$ cat src/rtl/multicycle_control_fsm.sv
`default_nettype none
// ============================================================================
// Module  : multicycle_control_fsm
// Brief   : RV32I multi-cycle control unit sequencing a shared ALU and memory
// Revision: 1.0
// ============================================================================
module multicycle_control_fsm #(
  parameter int USE_MEM_READY = 1,
  parameter int MEM_TIMEOUT   = 16
) (
  input  logic       clk,
  input  logic       rst,
  input  logic [6:0] i_op,
  input  logic [2:0] i_funct3,
  input  logic       i_funct7b5,
  input  logic       i_zero,
  input  logic       i_lt,
  input  logic       i_ltu,
  input  logic       i_mem_ready,
  output logic       o_mem_req,
  output logic       o_mem_we,
  output logic       o_adr_src,
  output logic       o_ir_write,
  output logic       o_pc_write,
  output logic       o_reg_write,
  output logic [1:0] o_alu_src_a,
  output logic [1:0] o_alu_src_b,
  output logic [1:0] o_result_src,
  output logic [2:0] o_imm_src,
  output logic [3:0] o_alu_control,
  output logic       o_illegal_instr,
  output logic       o_bus_error,
  output logic [3:0] o_state
);

  // TRAP/HALT sit above 15; o_state shows their low nibble, the sticky flags disambiguate.
  typedef enum logic [4:0] {
    S_FETCH  = 5'd0,  S_DECODE = 5'd1,  S_MEMADR = 5'd2,  S_MEMRD  = 5'd3,
    S_MEMWB  = 5'd4,  S_MEMWR  = 5'd5,  S_EXECR  = 5'd6,  S_EXECI  = 5'd7,
    S_ALUWB  = 5'd8,  S_BRANCH = 5'd9,  S_JAL    = 5'd10, S_JALWB  = 5'd11,
    S_JALR1  = 5'd12, S_JALR2  = 5'd13, S_LUI    = 5'd14, S_AUIPC  = 5'd15,
    S_TRAP   = 5'd16, S_HALT   = 5'd17
  } state_t;

  localparam logic [6:0] c_op_load  = 7'b0000011;
  localparam logic [6:0] c_op_store = 7'b0100011;
  localparam logic [6:0] c_op_rtype = 7'b0110011;
  localparam logic [6:0] c_op_itype = 7'b0010011;
  localparam logic [6:0] c_op_br    = 7'b1100011;
  localparam logic [6:0] c_op_jal   = 7'b1101111;
  localparam logic [6:0] c_op_jalr  = 7'b1100111;
  localparam logic [6:0] c_op_lui   = 7'b0110111;
  localparam logic [6:0] c_op_auipc = 7'b0010111;

  localparam int                  c_wait_w   = $clog2(MEM_TIMEOUT) + 1;
  localparam logic [c_wait_w-1:0] c_wait_lim = c_wait_w'(MEM_TIMEOUT - 1);

  state_t              r_state;
  state_t              w_next;
  logic [c_wait_w-1:0] r_wait;
  logic                r_illegal;
  logic                r_bus_err;
  logic                w_ready;
  logic                w_timeout;
  logic                w_taken;

  assign w_ready   = (USE_MEM_READY == 0) ? 1'b1 : i_mem_ready;
  assign w_timeout = !w_ready && (r_wait == c_wait_lim);

  always_comb begin
    w_taken = 1'b0;
    case (i_funct3)
      3'b000:  w_taken = i_zero;
      3'b001:  w_taken = !i_zero;
      3'b100:  w_taken = i_lt;
      3'b101:  w_taken = !i_lt;
      3'b110:  w_taken = i_ltu;
      3'b111:  w_taken = !i_ltu;
      default: w_taken = 1'b0;
    endcase
  end

  always_ff @(posedge clk) begin
    if (rst) begin
      r_state   <= S_FETCH;
      r_wait    <= '0;
      r_illegal <= 1'b0;
      r_bus_err <= 1'b0;
    end else begin
      r_state <= w_next;
      // Counter only survives while a request stalls in place, so every mem state starts at 0.
      r_wait  <= (o_mem_req && !w_ready && (w_next == r_state)) ? r_wait + c_wait_w'(1) : '0;
      if (w_next == S_TRAP) r_illegal <= 1'b1;
      if (w_next == S_HALT) r_bus_err <= 1'b1;
    end
  end

  always_comb begin
    w_next        = r_state;
    o_mem_req     = 1'b0;
    o_mem_we      = 1'b0;
    o_adr_src     = 1'b0;
    o_ir_write    = 1'b0;
    o_pc_write    = 1'b0;
    o_reg_write   = 1'b0;
    o_alu_src_a   = 2'b00;
    o_alu_src_b   = 2'b00;
    o_result_src  = 2'b00;
    o_imm_src     = 3'b000;
    o_alu_control = 4'b0000;
    if (!rst) begin
      case (r_state)
        S_FETCH: begin
          o_mem_req    = 1'b1;
          o_alu_src_b  = 2'b10;
          o_result_src = 2'b10;
          if (w_ready) begin
            o_ir_write = 1'b1;
            o_pc_write = 1'b1;
            w_next     = S_DECODE;
          end else if (w_timeout) begin
            w_next = S_HALT;
          end
        end
        S_DECODE: begin
          o_alu_src_a = 2'b01;
          o_alu_src_b = 2'b01;
          o_imm_src   = 3'b010;
          case (i_op)
            c_op_load, c_op_store: w_next = S_MEMADR;
            c_op_rtype:            w_next = S_EXECR;
            c_op_itype:            w_next = S_EXECI;
            c_op_br:               w_next = S_BRANCH;
            c_op_jal:              w_next = S_JAL;
            c_op_jalr:             w_next = (i_funct3 == 3'b000) ? S_JALR1 : S_TRAP;
            c_op_lui:              w_next = S_LUI;
            c_op_auipc:            w_next = S_AUIPC;
            default:               w_next = S_TRAP;
          endcase
        end
        S_MEMADR: begin
          o_alu_src_a = 2'b10;
          o_alu_src_b = 2'b01;
          o_imm_src   = (i_op == c_op_store) ? 3'b001 : 3'b000;
          w_next      = (i_op == c_op_store) ? S_MEMWR : S_MEMRD;
        end
        S_MEMRD: begin
          o_mem_req = 1'b1;
          o_adr_src = 1'b1;
          if (w_ready)        w_next = S_MEMWB;
          else if (w_timeout) w_next = S_HALT;
        end
        S_MEMWB: begin
          o_result_src = 2'b01;
          o_reg_write  = 1'b1;
          w_next       = S_FETCH;
        end
        S_MEMWR: begin
          o_mem_req = 1'b1;
          o_mem_we  = 1'b1;
          o_adr_src = 1'b1;
          if (w_ready)        w_next = S_FETCH;
          else if (w_timeout) w_next = S_HALT;
        end
        S_EXECR: begin
          o_alu_src_a   = 2'b10;
          o_alu_control = {i_funct7b5, i_funct3};
          w_next        = S_ALUWB;
        end
        S_EXECI: begin
          o_alu_src_a   = 2'b10;
          o_alu_src_b   = 2'b01;
          // Only the shift-right encoding uses bit 30 as an opcode bit; elsewhere it is immediate.
          o_alu_control = (i_funct3 == 3'b101) ? {i_funct7b5, i_funct3} : {1'b0, i_funct3};
          w_next        = S_ALUWB;
        end
        S_ALUWB: begin
          o_reg_write = 1'b1;
          w_next      = S_FETCH;
        end
        S_BRANCH: begin
          o_alu_src_a   = 2'b10;
          o_alu_control = 4'b1000;
          if (i_funct3[2:1] == 2'b01) begin
            w_next = S_TRAP;
          end else begin
            o_pc_write = w_taken;
            w_next     = S_FETCH;
          end
        end
        S_JAL: begin
          o_alu_src_a  = 2'b01;
          o_alu_src_b  = 2'b01;
          o_imm_src    = 3'b011;
          o_pc_write   = 1'b1;
          o_result_src = 2'b10;
          w_next       = S_JALWB;
        end
        S_JALWB, S_JALR1: begin
          o_alu_src_a  = 2'b01;
          o_alu_src_b  = 2'b10;
          o_reg_write  = 1'b1;
          o_result_src = 2'b10;
          w_next       = (r_state == S_JALR1) ? S_JALR2 : S_FETCH;
        end
        S_JALR2: begin
          o_alu_src_a  = 2'b10;
          o_alu_src_b  = 2'b01;
          o_pc_write   = 1'b1;
          o_result_src = 2'b10;
          w_next       = S_FETCH;
        end
        S_LUI, S_AUIPC: begin
          o_alu_src_a = (r_state == S_LUI) ? 2'b11 : 2'b01;
          o_alu_src_b = 2'b01;
          o_imm_src   = 3'b100;
          w_next      = S_ALUWB;
        end
        S_TRAP, S_HALT: w_next = r_state;
        default:        w_next = S_FETCH;
      endcase
    end
  end

  assign o_illegal_instr = r_illegal && !rst;
  assign o_bus_error     = r_bus_err && !rst;
  assign o_state         = rst ? 4'h0 : r_state[3:0];

endmodule
`default_nettype wire

$ cat config.mk
export PLATFORM = ihp-sg13g2
export DESIGN_NAME = multicycle_control_fsm
export DESIGN_NICKNAME = d
export VERILOG_FILES = /design/src/rtl/multicycle_control_fsm.sv
export SDC_FILE = /design/constraint.sdc
export NUM_CORES = 1
export LEC_CHECK = 0
export BUFFER_PORTS_ARGS = -buffer_cell sg13g2_buf_2
export CAP_MARGIN = 10
export CORE_ASPECT_RATIO = 2
export CORE_MARGIN = 25
export CORE_UTILIZATION = 30
export DETAILED_ROUTE_END_ITERATION = 6
export RECOVER_POWER = 25
export SLEW_MARGIN = 20
export SYNTH_ARGS = -nofsm -noshare
export SYNTH_HDL_FRONTEND = slang
export SYNTH_SLANG_ARGS = --single-unit
$ cat constraint.sdc
create_clock -name clk -period 1.39 [get_ports clk]
set_input_delay 0.139 -clock clk [delete_from_list [all_inputs] [get_ports clk]]
set_output_delay 0.139 -clock clk [all_outputs]
set_load 0.02 [all_outputs]
# Yosys cells after proc, flatten, opt, wreduce, memory -nomap -nowiden
# Index checks and enable logic that the tools add are counted.
[op_classes] n_lt_le_gt_ge=0 mux=40 n_mul=0 reduce_logical=27 div_mod_pow=0 n_bitwise=1 n_shift=0 eq_ne=36 addsub=1
[op_table] operator="one-hot mux 5 bit (10 select lines)" n=1
[op_table] operator="equality test 5 x 4 -> 1 bit, second input constant" n=9
[op_table] operator="one-hot mux 5 bit (8 select lines)" n=1
[op_table] operator="2-to-1 mux 5 bit" n=7
[op_table] operator="equality test 7 x 6 -> 1 bit, second input constant" n=3
[op_table] operator="equality test 7 bit, second input constant" n=3
[op_table] operator="equality test 5 x 3 -> 1 bit, second input constant" n=4
[op_table] operator="equality test 5 bit, second input constant" n=4
[op_table] operator="2-to-1 mux 4 bit" n=4
[op_table] operator="equality test 7 x 5 -> 1 bit, second input constant" n=2
[op_table] operator="2-to-1 mux 1 bit" n=14
[op_table] operator="OR reduction 2 bit" n=7
[op_table] operator="equality test 3 bit, second input constant" n=4
[op_table] operator="one-hot mux 3 bit (4 select lines)" n=1
[op_table] operator="one-hot mux 4 bit (3 select lines)" n=1
[op_table] operator="OR reduction 4 bit" n=3
[op_table] operator="equality test 5 x 2 -> 1 bit, second input constant" n=2
[op_table] operator="OR reduction 5 bit" n=2
[op_table] operator="2-to-1 mux 2 bit" n=4
[op_table] operator="one-hot mux 2 bit (2 select lines)" n=2
[op_table] operator="equality test 7 x 2 -> 1 bit, second input constant" n=1
[op_table] operator="OR reduction 7 bit" n=1
[op_table] operator="2-to-1 mux 3 bit" n=2
[op_table] operator="one-hot mux 1 bit (6 select lines)" n=1
[op_table] operator="other kinds (13)" n=22
[word_totals] ff_bits=12 ramBits=0 romBits=0 latchBits=0 memories=0 inputBits=17 output_inout_bits=25

# Depth between registers and ports, before layout
# Gate-level depths: netlist (run 1).
[depth] word_depth=10 ltp_mapped=7 depth_no_buf=6

# Worst setup path after synthesis (run 1)
# No wires, ideal clock.
[synth_timing] kind="flip-flop to flip-flop" start="register r_state[2]" end="register r_wait[4]" arrival_ns=1.128 synth_period_minus_slack_ns=1.263 required_ns=1.255 setup_ns=0.135 path_stages_with_launch=7 path_slack_ns=0.127 path_cell_list="dfrbpq_1 > xor2_1 > a22oi_1 > nor4_2 > and2_2 > o21ai_1 > nor4_2"
[synth_via] elab_chain_cells=8 elab_cells_between_ends=33
[synth_rtl] item="from (decl)" line="58" rtl="state_t r_state;"
[synth_rtl] item="from (signal assigned)" line="90" rtl="r_state <= w_next;"
[synth_rtl] item="equality test 5 x 3 -> 1 bit, or another cell as far along" line="112" rtl="case (r_state)"
[synth_rtl] item="OR reduction 3 bit (no source line) *"
[synth_rtl] item="2-to-1 mux 1 bit *" line="112"
[synth_rtl] item="2-to-1 mux 1 bit *" line="111" rtl="if (!rst) begin"
[synth_rtl] item="named net o_mem_req" line="20" rtl="output logic o_mem_req,"
[synth_rtl] item="logical AND 1 bit * (2 in series)" line="92" rtl="r_wait <= (o_mem_req && !w_ready && (w_next == r_state)) ? r_wait + c_wait_w'(1) : '0;"
[synth_rtl] item="NOT 1 bit (no source line) *"
[synth_rtl] item="OR reduction 2 bit (no source line) *"
[synth_rtl] item="to (signal assigned)" line="92"
[synth_rtl] item="to (decl)" line="60" rtl="logic [c_wait_w-1:0] r_wait;"
# Mark *: on every way through the listed nets, which the timed path passes. The rest lies on a longest branch.
# A chain may end at the register's enable or synchronous reset.

# Worst setup path in the final report (run 1)
[layout_timing] start="register r_state[1]" end="output port o_alu_control[3]"
[layout_via] elab_chain_cells=3 elab_cells_between_ends=5
[layout_rtl] item="equality test 5 x 4 -> 1 bit or equality test 5 x 3 -> 1 bit (tied branches)" line="112"
[layout_rtl] item="one-hot mux 4 bit (3 select lines) *" line="112"
[layout_rtl] item="2-to-1 mux 4 bit *" line="111"
[layout_rtl] item="to (decl)" line="30" rtl="output logic [3:0] o_alu_control,"
# Every way passes the cells marked *; elsewhere a longest branch is shown, timed or not.

==> results of run 1 <==
## cell families (layout without fill, tap and decap cells)
family                 Yosys count  after routing  synth area share (%)
multiplexers                     2              2                  1.55
XOR/XNOR                         7              7                  4.34
flip-flops                      12             12                  25.1
AO/OA/AOI/OAI                   43             43                  18.5
other                            1             12                 0.310
buffers and inverters           22             80                  6.75
AND/OR/NAND/NOR                111            111                  43.4
## worst register-to-register path, stage by stage, from the launching register on
cell,delay [ps]
dfrbpq_1,240
buf_2,150
nor3_1,90
nand2b_2,70
nor2_1,50
a221oi_1,290
a21oi_1,150
nor4_2,140
## report_power, final
group	internal (mW)	switching (mW)
logic	0.115	0.173
clock network	0.0798	0.0849
registers	0.489	0.0119
total	0.684	0.270
## per-layer routing
layer / part of all wire [%] / wire (um)
Metal2: 61 / 3950
Metal3: 30 / 1960
Metal4: 9.1 / 589
Metal5: 0 / 0
## worst max-delay path by stage
stage | to | start | slack, ps | cells past startpoint
2_1_floorplan | r_wait[4] | r_state[2] | 130 | 6
3_3_place_gp | r_wait[4] | r_state[1] | 70 | 7
3_5_place_dp | r_wait[4] | r_state[1] | 50 | 7
4_1_cts | o_pc_write | r_state[1] | 10 | 7
5_1_grt | o_pc_write | r_state[3] | -40 | 7
6_report | o_alu_control[3] | r_state[1] | 50 | 5
## metrics by stage
step	power [mW]	area (um^2)	setup TNS, ps
6_report	0.955	2940	0
5_1_grt	1.00	2940	-117
4_1_cts	0.957	2940	0
3_5_place_dp	0.796	2900	0
3_3_place_gp	0.797	2900	0
2_1_floorplan	0.686	2420	0
## area by class of cell
class	instances	share of cell area, %
inverter	12	2.22
tie	12	2.96
timing repair buffer	65	19.5
sequential	12	20.0
multi-input combinational	163	53.9
clock buffer	3	1.48
## registers in the layout (all words and copies together), names as in the netlist
register / count
r_state: 5
r_illegal: 1
r_wait: 5
r_bus_err: 1
## what timing repair did
item,4_1_cts,5_1_grt
gates resized for setup,0,5
endpoints found under the setup margin,0,16
setup buffers,0,0
## synth_stat cells
| cell | number |
|---|---|
| dfrbpq_1 | 12 |
| a22oi_1 | 6 |
| nand2b_1 | 5 |
| nand2_1 | 22 |
| buf_2 | 2 |
| nor2_2 | 2 |
| and4_1 | 3 |
| tiehi | 1 |
| and2_1 | 3 |
| nor2_1 | 29 |
| and2_2 | 1 |
| mux2_1 | 2 |
| a21o_1 | 4 |
| nor2b_1 | 7 |
| nand3_1 | 6 |
| nand2b_2 | 2 |
| a21oi_1 | 18 |
| xor2_1 | 6 |
| nor4_1 | 9 |
| nand3b_1 | 2 |
| inv_1 | 12 |
| xnor2_1 | 1 |
| a221oi_1 | 3 |
| buf_1 | 7 |
| nor3_1 | 8 |
| or3_1 | 1 |
| or2_1 | 6 |
| buf_8 | 1 |
| o21ai_1 | 12 |
| nand4_1 | 2 |
| nor4_2 | 3 |
==> impl_metrics.ini, run 1 <==
[global_routing]
grt_antenna_before_repair = 0
busiest_layer = Metal2
grt_pass1_wl_um = 9840
grt_pass1_vias = 1462
grt-ovfl-total = 0
use_metal3_pct = 4.76
grt_usage_pct = 4.53
grt_max_degree = 9
metal4_usage_pct = 0
grt_use_metal2_pct = 14.4

[final_layout]
num_antenna_cells = 0
final_common_cell = buf_2
syn2layout_area_growth_pct = 25.9
fillCellCount = 524
layout_common_cells = buf_2 (43), nor2_1 (29), nand2_1 (22)
regArea_um2 = 590
multi_input_area_um2 = 1590
drive_above_1_share_pct = 21.3
nets = 286
stdcell_count = 267
fin_util_pct = 39.3

[floorplanning]
core_um2 = 7490
taps = 0
num_rows = 32
die_y_um = 175
ios = 42
dieWidth_um = 112
die_area_um2 = 19700
initial_core_util_pct = 31.2

[placed_design]
hpwl_um = 5640
dpl.cell_count = 264
finalWeightedCongestion = 0.494
port_buffers = 41
pre_cts_slack_ps = 52.4

[setup_path]
crit_buf_inv = 1
cp_max_fo = 4
worstSetupEndpointType = output port
critical_path.slowest_cell = dfrbpq_1
r2r-start = r_state[1]
arrival_ps = 1210
crit_path_max_incr_delay_ps = 240
worstRegToRegCells = 7
cp_top_family = simple AND/OR/NAND/NOR gates
start_kind = flop
worst_r2r_endpoint = r_wait[4]
worstSetupPathType = flop to output port
crit_required_ps = 1250
r2r_slack_ps = 80
path_cells = nor2b_1, nand2_1, nor3_1, a21o_1, buf_2

[hold_path]
hold_path_end = r_state[2]
hp-start = i_op[3]
worstHoldPathCells = 4
holdCritPathClass = input pin to flop

[clock_network]
cts.clk_slew.worst_paths_ps = 60
cts_buffers = 3
clock_path_buffers = 2
htree_levels = 1
cts_tree = built
worstSkewPairLatency_ps = 180
ctsHoldBuffers = 0
cts.sinks = 12
clockRootBuffer = buf_4

[drt]
drtIter0Drc = 149
routed_wl_um = 6500
vias = 1576
drt_pre_antenna_iters = 4
routedWlPerCell_um = 24.3
avgViaCountPerCell = 5.90
drc_errors = 0
ant_nets = 0

[timing]
fanout_violations = 0
worst_pin_slew_ps = 302
fin_skew_ps = 11.6
whs_ps = 232
relSlewSlack_pct = 87.9
finalSetupViolCount = 0
hold_viol = 0
fmax_mhz = 744
slew_violations = 0
setup_ws_ps = 45.4
finalCritPeriodShare_pct = 96.7
period_minus_slack_ps = 1340
rsz0062_at_grt = yes

[synthesis]
synth_warnings = 1
synthTopCellsByArea = dfrbpq_1 (25%), nor2_1 (9.0%), a21oi_1 (7.0%)
synth.avg_cell_area_um2 = 11.8
ys_seq_area_share_pct = 25.1
synth.ff_latch_count = 12
synthesis.instances = 198
synth_top_area_cell = dfrbpq_1
yosys.cell_types.count = 31
syn_area_um2 = 2340
synth_top_area_share_pct = 25.1

[power_and_ir_drop]
peakVddDrop_uv = 1650
pwr_density_cell_nw_per_um2 = 324
p_leak_nw = 289

[run]
drv_cap = 0

[status]
status = complete, no violations
No activity file was read; power rests on OpenSTA's default activity.
==> inputs of run 2 (changes only) <==
--- a/config.mk
+++ b/config.mk
@@ -7,10 +7,13 @@
 export LEC_CHECK = 0
 export BUFFER_PORTS_ARGS = -buffer_cell sg13g2_buf_2
 export CAP_MARGIN = 10
+export CELL_PAD_IN_SITES_DETAIL_PLACEMENT = 1
+export CELL_PAD_IN_SITES_GLOBAL_PLACEMENT = 1
 export CORE_ASPECT_RATIO = 2
 export CORE_MARGIN = 25
 export CORE_UTILIZATION = 30
 export DETAILED_ROUTE_END_ITERATION = 6
+export PLACE_DENSITY_LB_ADDON = 0.1
 export RECOVER_POWER = 25
 export SLEW_MARGIN = 20
 export SYNTH_ARGS = -nofsm -noshare
==> constraint.sdc (replaced) <==
create_clock -name clk -period 1.39 [get_ports clk]
set_input_delay 0.417 -clock clk [delete_from_list [all_inputs] [get_ports clk]]
set_output_delay 0.417 -clock clk [all_outputs]
set_load 0.02 [all_outputs]
==> impl_metrics.ini, run 2 (synthesis results as in run 1) <==
[clock_network]
htree_levels = 1
cts_buffers = 3
clock_path_buffers = 2
clockRootBuffer = buf_4
worstSkewPairLatency_ps = 170
cts.clk_slew.worst_paths_ps = 40
cts_tree = built
cts.sinks = 12

[floorplanning]
core_um2 = 7490
dieWidth_um = 112
die_y_um = 175
taps = 0
initial_core_util_pct = 31.2
die_area_um2 = 19700
ios = 42
num_rows = 32

[timing]
relSlewSlack_pct = 89.1
fin_skew_ps = 1.62
period_minus_slack_ps = 1620
fanout_violations = 0
worst_pin_slew_ps = 274
fin_tns_setup_ps = -1080
rsz0062_at_grt = yes
finalSetupViolCount = 17
setup_ws_ps = -226
hold_viol = 0
finalCritPeriodShare_pct = 116
slew_violations = 0
fmax_mhz = 619

[setup_path]
worst_r2r_endpoint = r_wait[4]
start_kind = input pin
crit_required_ps = 970
worstSetupEndpointType = output port
r2r-start = r_state[0]
r2r_slack_ps = -20
worstRegToRegCells = 9
worstSetupPathType = input pin to output port
cp_max_fo = 2
arrival_ps = 1200

[hold_path]
hp-start = r_illegal
holdCritPathClass = flop to flop
hold_path_end = r_illegal
worstHoldPathCells = 2

[drt]
drc_errors = 0
routedWlPerCell_um = 25.3
wl_metal4_um = 237
wl_metal2_um = 5170
wl_metal3_um = 2920
drtIter0Drc = 127
vias = 1817
drt_pre_antenna_iters = 4
routed_wl_um = 8330
ant_nets = 0
avgViaCountPerCell = 5.52

[placed_design]
finalWeightedCongestion = 0.504
placed_area_um2 = 3170
hpwl_um = 6390
port_buffers = 41

[final_layout]
multi_input_area_um2 = 1760
fillCellCount = 592
layout_common_cells = buf_1 (61), buf_2 (43), nor2_1 (23)
drive_above_1_share_pct = 34.7
syn2layout_area_growth_pct = 68.3
top_regs = r_state (5), r_wait (5)
nets = 348
finalInstanceArea_um2 = 3940
num_antenna_cells = 0
final_common_cell = buf_1
regArea_um2 = 595

[global_routing]
grt_antenna_before_repair = 0
grt-ovfl-total = 0
grt_max_degree = 9
grt_pass1_vias = 1788
grt_usage_pct = 5.83
grt_pass1_wl_um = 12700

[status]
violations = setup timing
status = finished, violations left

[run]
drv_cap = 0

[power_and_ir_drop]
peakVddDrop_uv = 1450
power_mw = 1.10
pwr_density_cell_nw_per_um2 = 279
p_leak_nw = 210
[run 2: cell count changes in the layout (fill, tap and decap cells not counted), sizes merged]
cell / change
buf: +62
[run 2: final cells by class]
class                           count  area share [%]
Sequential cell                    12            15.1
Tie cell                           12            2.21
Clock buffer                        3            1.11
Timing Repair Buffer              127            34.9
Inverter                           12            1.84
Multi-Input combinational cell    163            44.8
[run 2: worst max path at each step]
stage                      startpoint           end  slack (ps)  cells past startpoint
after floorplan               i_op[4]  o_imm_src[0]         -50                      4
after global placement    i_funct3[1]    o_pc_write        -190                      8
after detailed placement  i_funct3[1]    o_pc_write        -230                      8
after CTS                 i_funct3[1]    o_pc_write        -240                      8
after global routing      i_funct3[1]    o_pc_write        -260                      8
final                     i_funct3[1]    o_pc_write        -230                      8
[run 2: metrics by stage]
step                hold slack (ps)  worst slack, ps  cells  utilization (%)
finish                          294             -226    329             52.5
global route                    330             -259    329             52.5
CTS                             300             -236    324             49.5
detailed placement              288             -235    300             42.3
global placement                282             -194    300             42.3
floorplan                       265            -52.6    209                -
[run 2: critical path, cell delays in order]
cell and delay (ps):
buf_16 60, mux2_1 130, xor2_1 100, a221oi_1 110
nor4_2 160, a21oi_2 60, nor2_2 70, buf_8 90
[run 2: power breakdown]
| part | switching (mW) | internal [mW] |
|---|---|---|
| Clock | 0.0733 | 0.0795 |
| Combinational | 0.222 | 0.218 |
| Sequential | 0.0143 | 0.492 |
[run 2: timing repair]
item | 4_1_cts | 5_1_grt
setup endpoints to repair | 19 | 30
cloned | 0 | 0
pin swaps | 20 | 21
gates resized for setup | 45 | 31
hold buffers | 0 | 0
setup buffers | 21 | 16
[run 2: metal layers]
metal / global-route usage (%) / up-vias / part of all wire, %
Metal5: 0 / - / 0
Metal4: 0 / 0 / 2.8
Metal3: 7.35 / 46 / 35
Metal2: 17.1 / 821 / 62
Metal1: - / 950 / -
==> inputs of run 3 (changes only) <==
--- a/config.mk
+++ b/config.mk
@@ -14,7 +14,6 @@
 export CORE_UTILIZATION = 30
 export DETAILED_ROUTE_END_ITERATION = 6
 export PLACE_DENSITY_LB_ADDON = 0.1
-export RECOVER_POWER = 25
 export SLEW_MARGIN = 20
 export SYNTH_ARGS = -nofsm -noshare
 export SYNTH_HDL_FRONTEND = slang
==> impl_metrics.ini, run 3 (synthesis results as in run 1) <==
[drt]
ant_nets = 0
drtIter0Drc = 124
drt_pre_antenna_iters = 4
routedWlPerCell_um = 25.5
avgViaCountPerCell = 5.50
routed_wl_um = 8400
vias = 1810
drc_errors = 0

[setup_path]
path_cells = buf_16, mux2_1, xor2_1, a221oi_1, nor4_2, a21oi_2, nor2_2, buf_8
crit_required_ps = 970
worstSetupPathType = input pin to output port
cp_top_family = simple AND/OR/NAND/NOR gates
arrival_ps = 1200
crit_buf_inv = 2
worstSetupEndpointType = output port
cp_max_fo = 2
critical_path.slowest_cell = nor4_2
crit_path_max_incr_delay_ps = 160
start_kind = input pin

[status]
status = finished, violations left
violations = setup timing

[global_routing]
grt-ovfl-total = 0
grt_pass1_vias = 1788
grt_max_degree = 9
grt_pass1_wl_um = 12700
grt_usage_pct = 5.83
grt_antenna_before_repair = 0

[floorplanning]
die_y_um = 175
num_rows = 32
ios = 42
core_um2 = 7490
taps = 0
die_area_um2 = 19700
dieWidth_um = 112
initial_core_util_pct = 31.2

[power_and_ir_drop]
power_mw = 1.10
peakVddDrop_uv = 1680
pwr_density_cell_nw_per_um2 = 280
p_leak_nw = 209

[timing]
setup_ws_ps = -226
fmax_mhz = 619
fanout_violations = 0
worst_pin_slew_ps = 267
rsz0062_at_grt = yes
finalSetupViolCount = 16
finalCritPeriodShare_pct = 116
hold_viol = 0
fin_skew_ps = 1.59
period_minus_slack_ps = 1620
relSlewSlack_pct = 89.3
slew_violations = 0

[final_layout]
regArea_um2 = 597
layout_common_cells = buf_1 (58), buf_2 (46), nor2_1 (23)
syn2layout_area_growth_pct = 68.6
nets = 348
fillCellCount = 593
multi_input_area_um2 = 1760
final_common_cell = buf_1
drive_above_1_share_pct = 35.9
stdcell_count = 329
num_antenna_cells = 0
fin_util_pct = 52.6
top_regs = r_state (5), r_wait (5)

[clock_network]
cts_tree = built
cts_buffers = 3
htree_levels = 1
cts.clk_slew.worst_paths_ps = 40
clockRootBuffer = buf_4
worstSkewPairLatency_ps = 170
cts.sinks = 12
clock_path_buffers = 2

[run]
drv_cap = 0

[placed_design]
hpwl_um = 6390
finalWeightedCongestion = 0.504
port_buffers = 41
dpl.cell_count = 300

[hold_path]
holdCritPathClass = flop to flop
run 3: cell types whose count changed in the layout (fill, tap and decap cells not counted):
cell      before  now
buf_1         61   58
buf_2         43   46
dfrbpq_1       8    7
dfrbpq_2       4    5
run 3: where the power goes:
group          total, mW  switching [mW]  internal (mW)
Combinational      0.442           0.223          0.219
Clock              0.153          0.0734         0.0795
Sequential         0.507          0.0145          0.493
run 3: final timing paths:
check	startpoint	end	slack (ps)	depth (start not counted)
max	i_funct3[1]	o_pc_write	-230	8
min	r_illegal	r_illegal	290	2
max reg2reg	r_state[0]	r_wait[4]	20	9
min reg2reg	r_illegal	r_illegal	290	2
run 3: layer usage:
metal	track usage (%)	routed length, um	vias to the layer above
Metal1	-	-	950
Metal2	17.1	5280	816
Metal3	7.35	2940	44
Metal4	0	180	0
Metal5	0	0	-
run 3: what timing repair did:
action | 4_1_cts | 5_1_grt
pin swaps | 20 | 21
setup endpoints to repair | 19 | 30
setup buffers | 21 | 16
resized for setup | 45 | 31
hold buffers | 0 | 0
run 3: layout make-up:
class	instances	share of cell area (%)
Clock buffer	3	1.10
Multi-Input combinational cell	163	44.7
Timing Repair Buffer	127	35.0
Tie cell	12	2.21
Sequential cell	12	15.1
Inverter	12	1.84
run 3: worst min-delay path, cell delays in order, from the launching register on:
cell and delay, ps:
dfrbpq_1 180, nand2_1 40, o21ai_1 40
run 3: per-stage QoR:
step	cell area [um^2]	setup TNS, ps	hold WS [ps]	setup slack (ps)
floorplan	2430	-246	265	-52.6
global placement	3170	-963	282	-194
CTS	3710	-819	300	-236
finish	3940	-1060	294	-226
global route	3940	-2260	329	-259
detailed placement	3170	-1270	288	-235
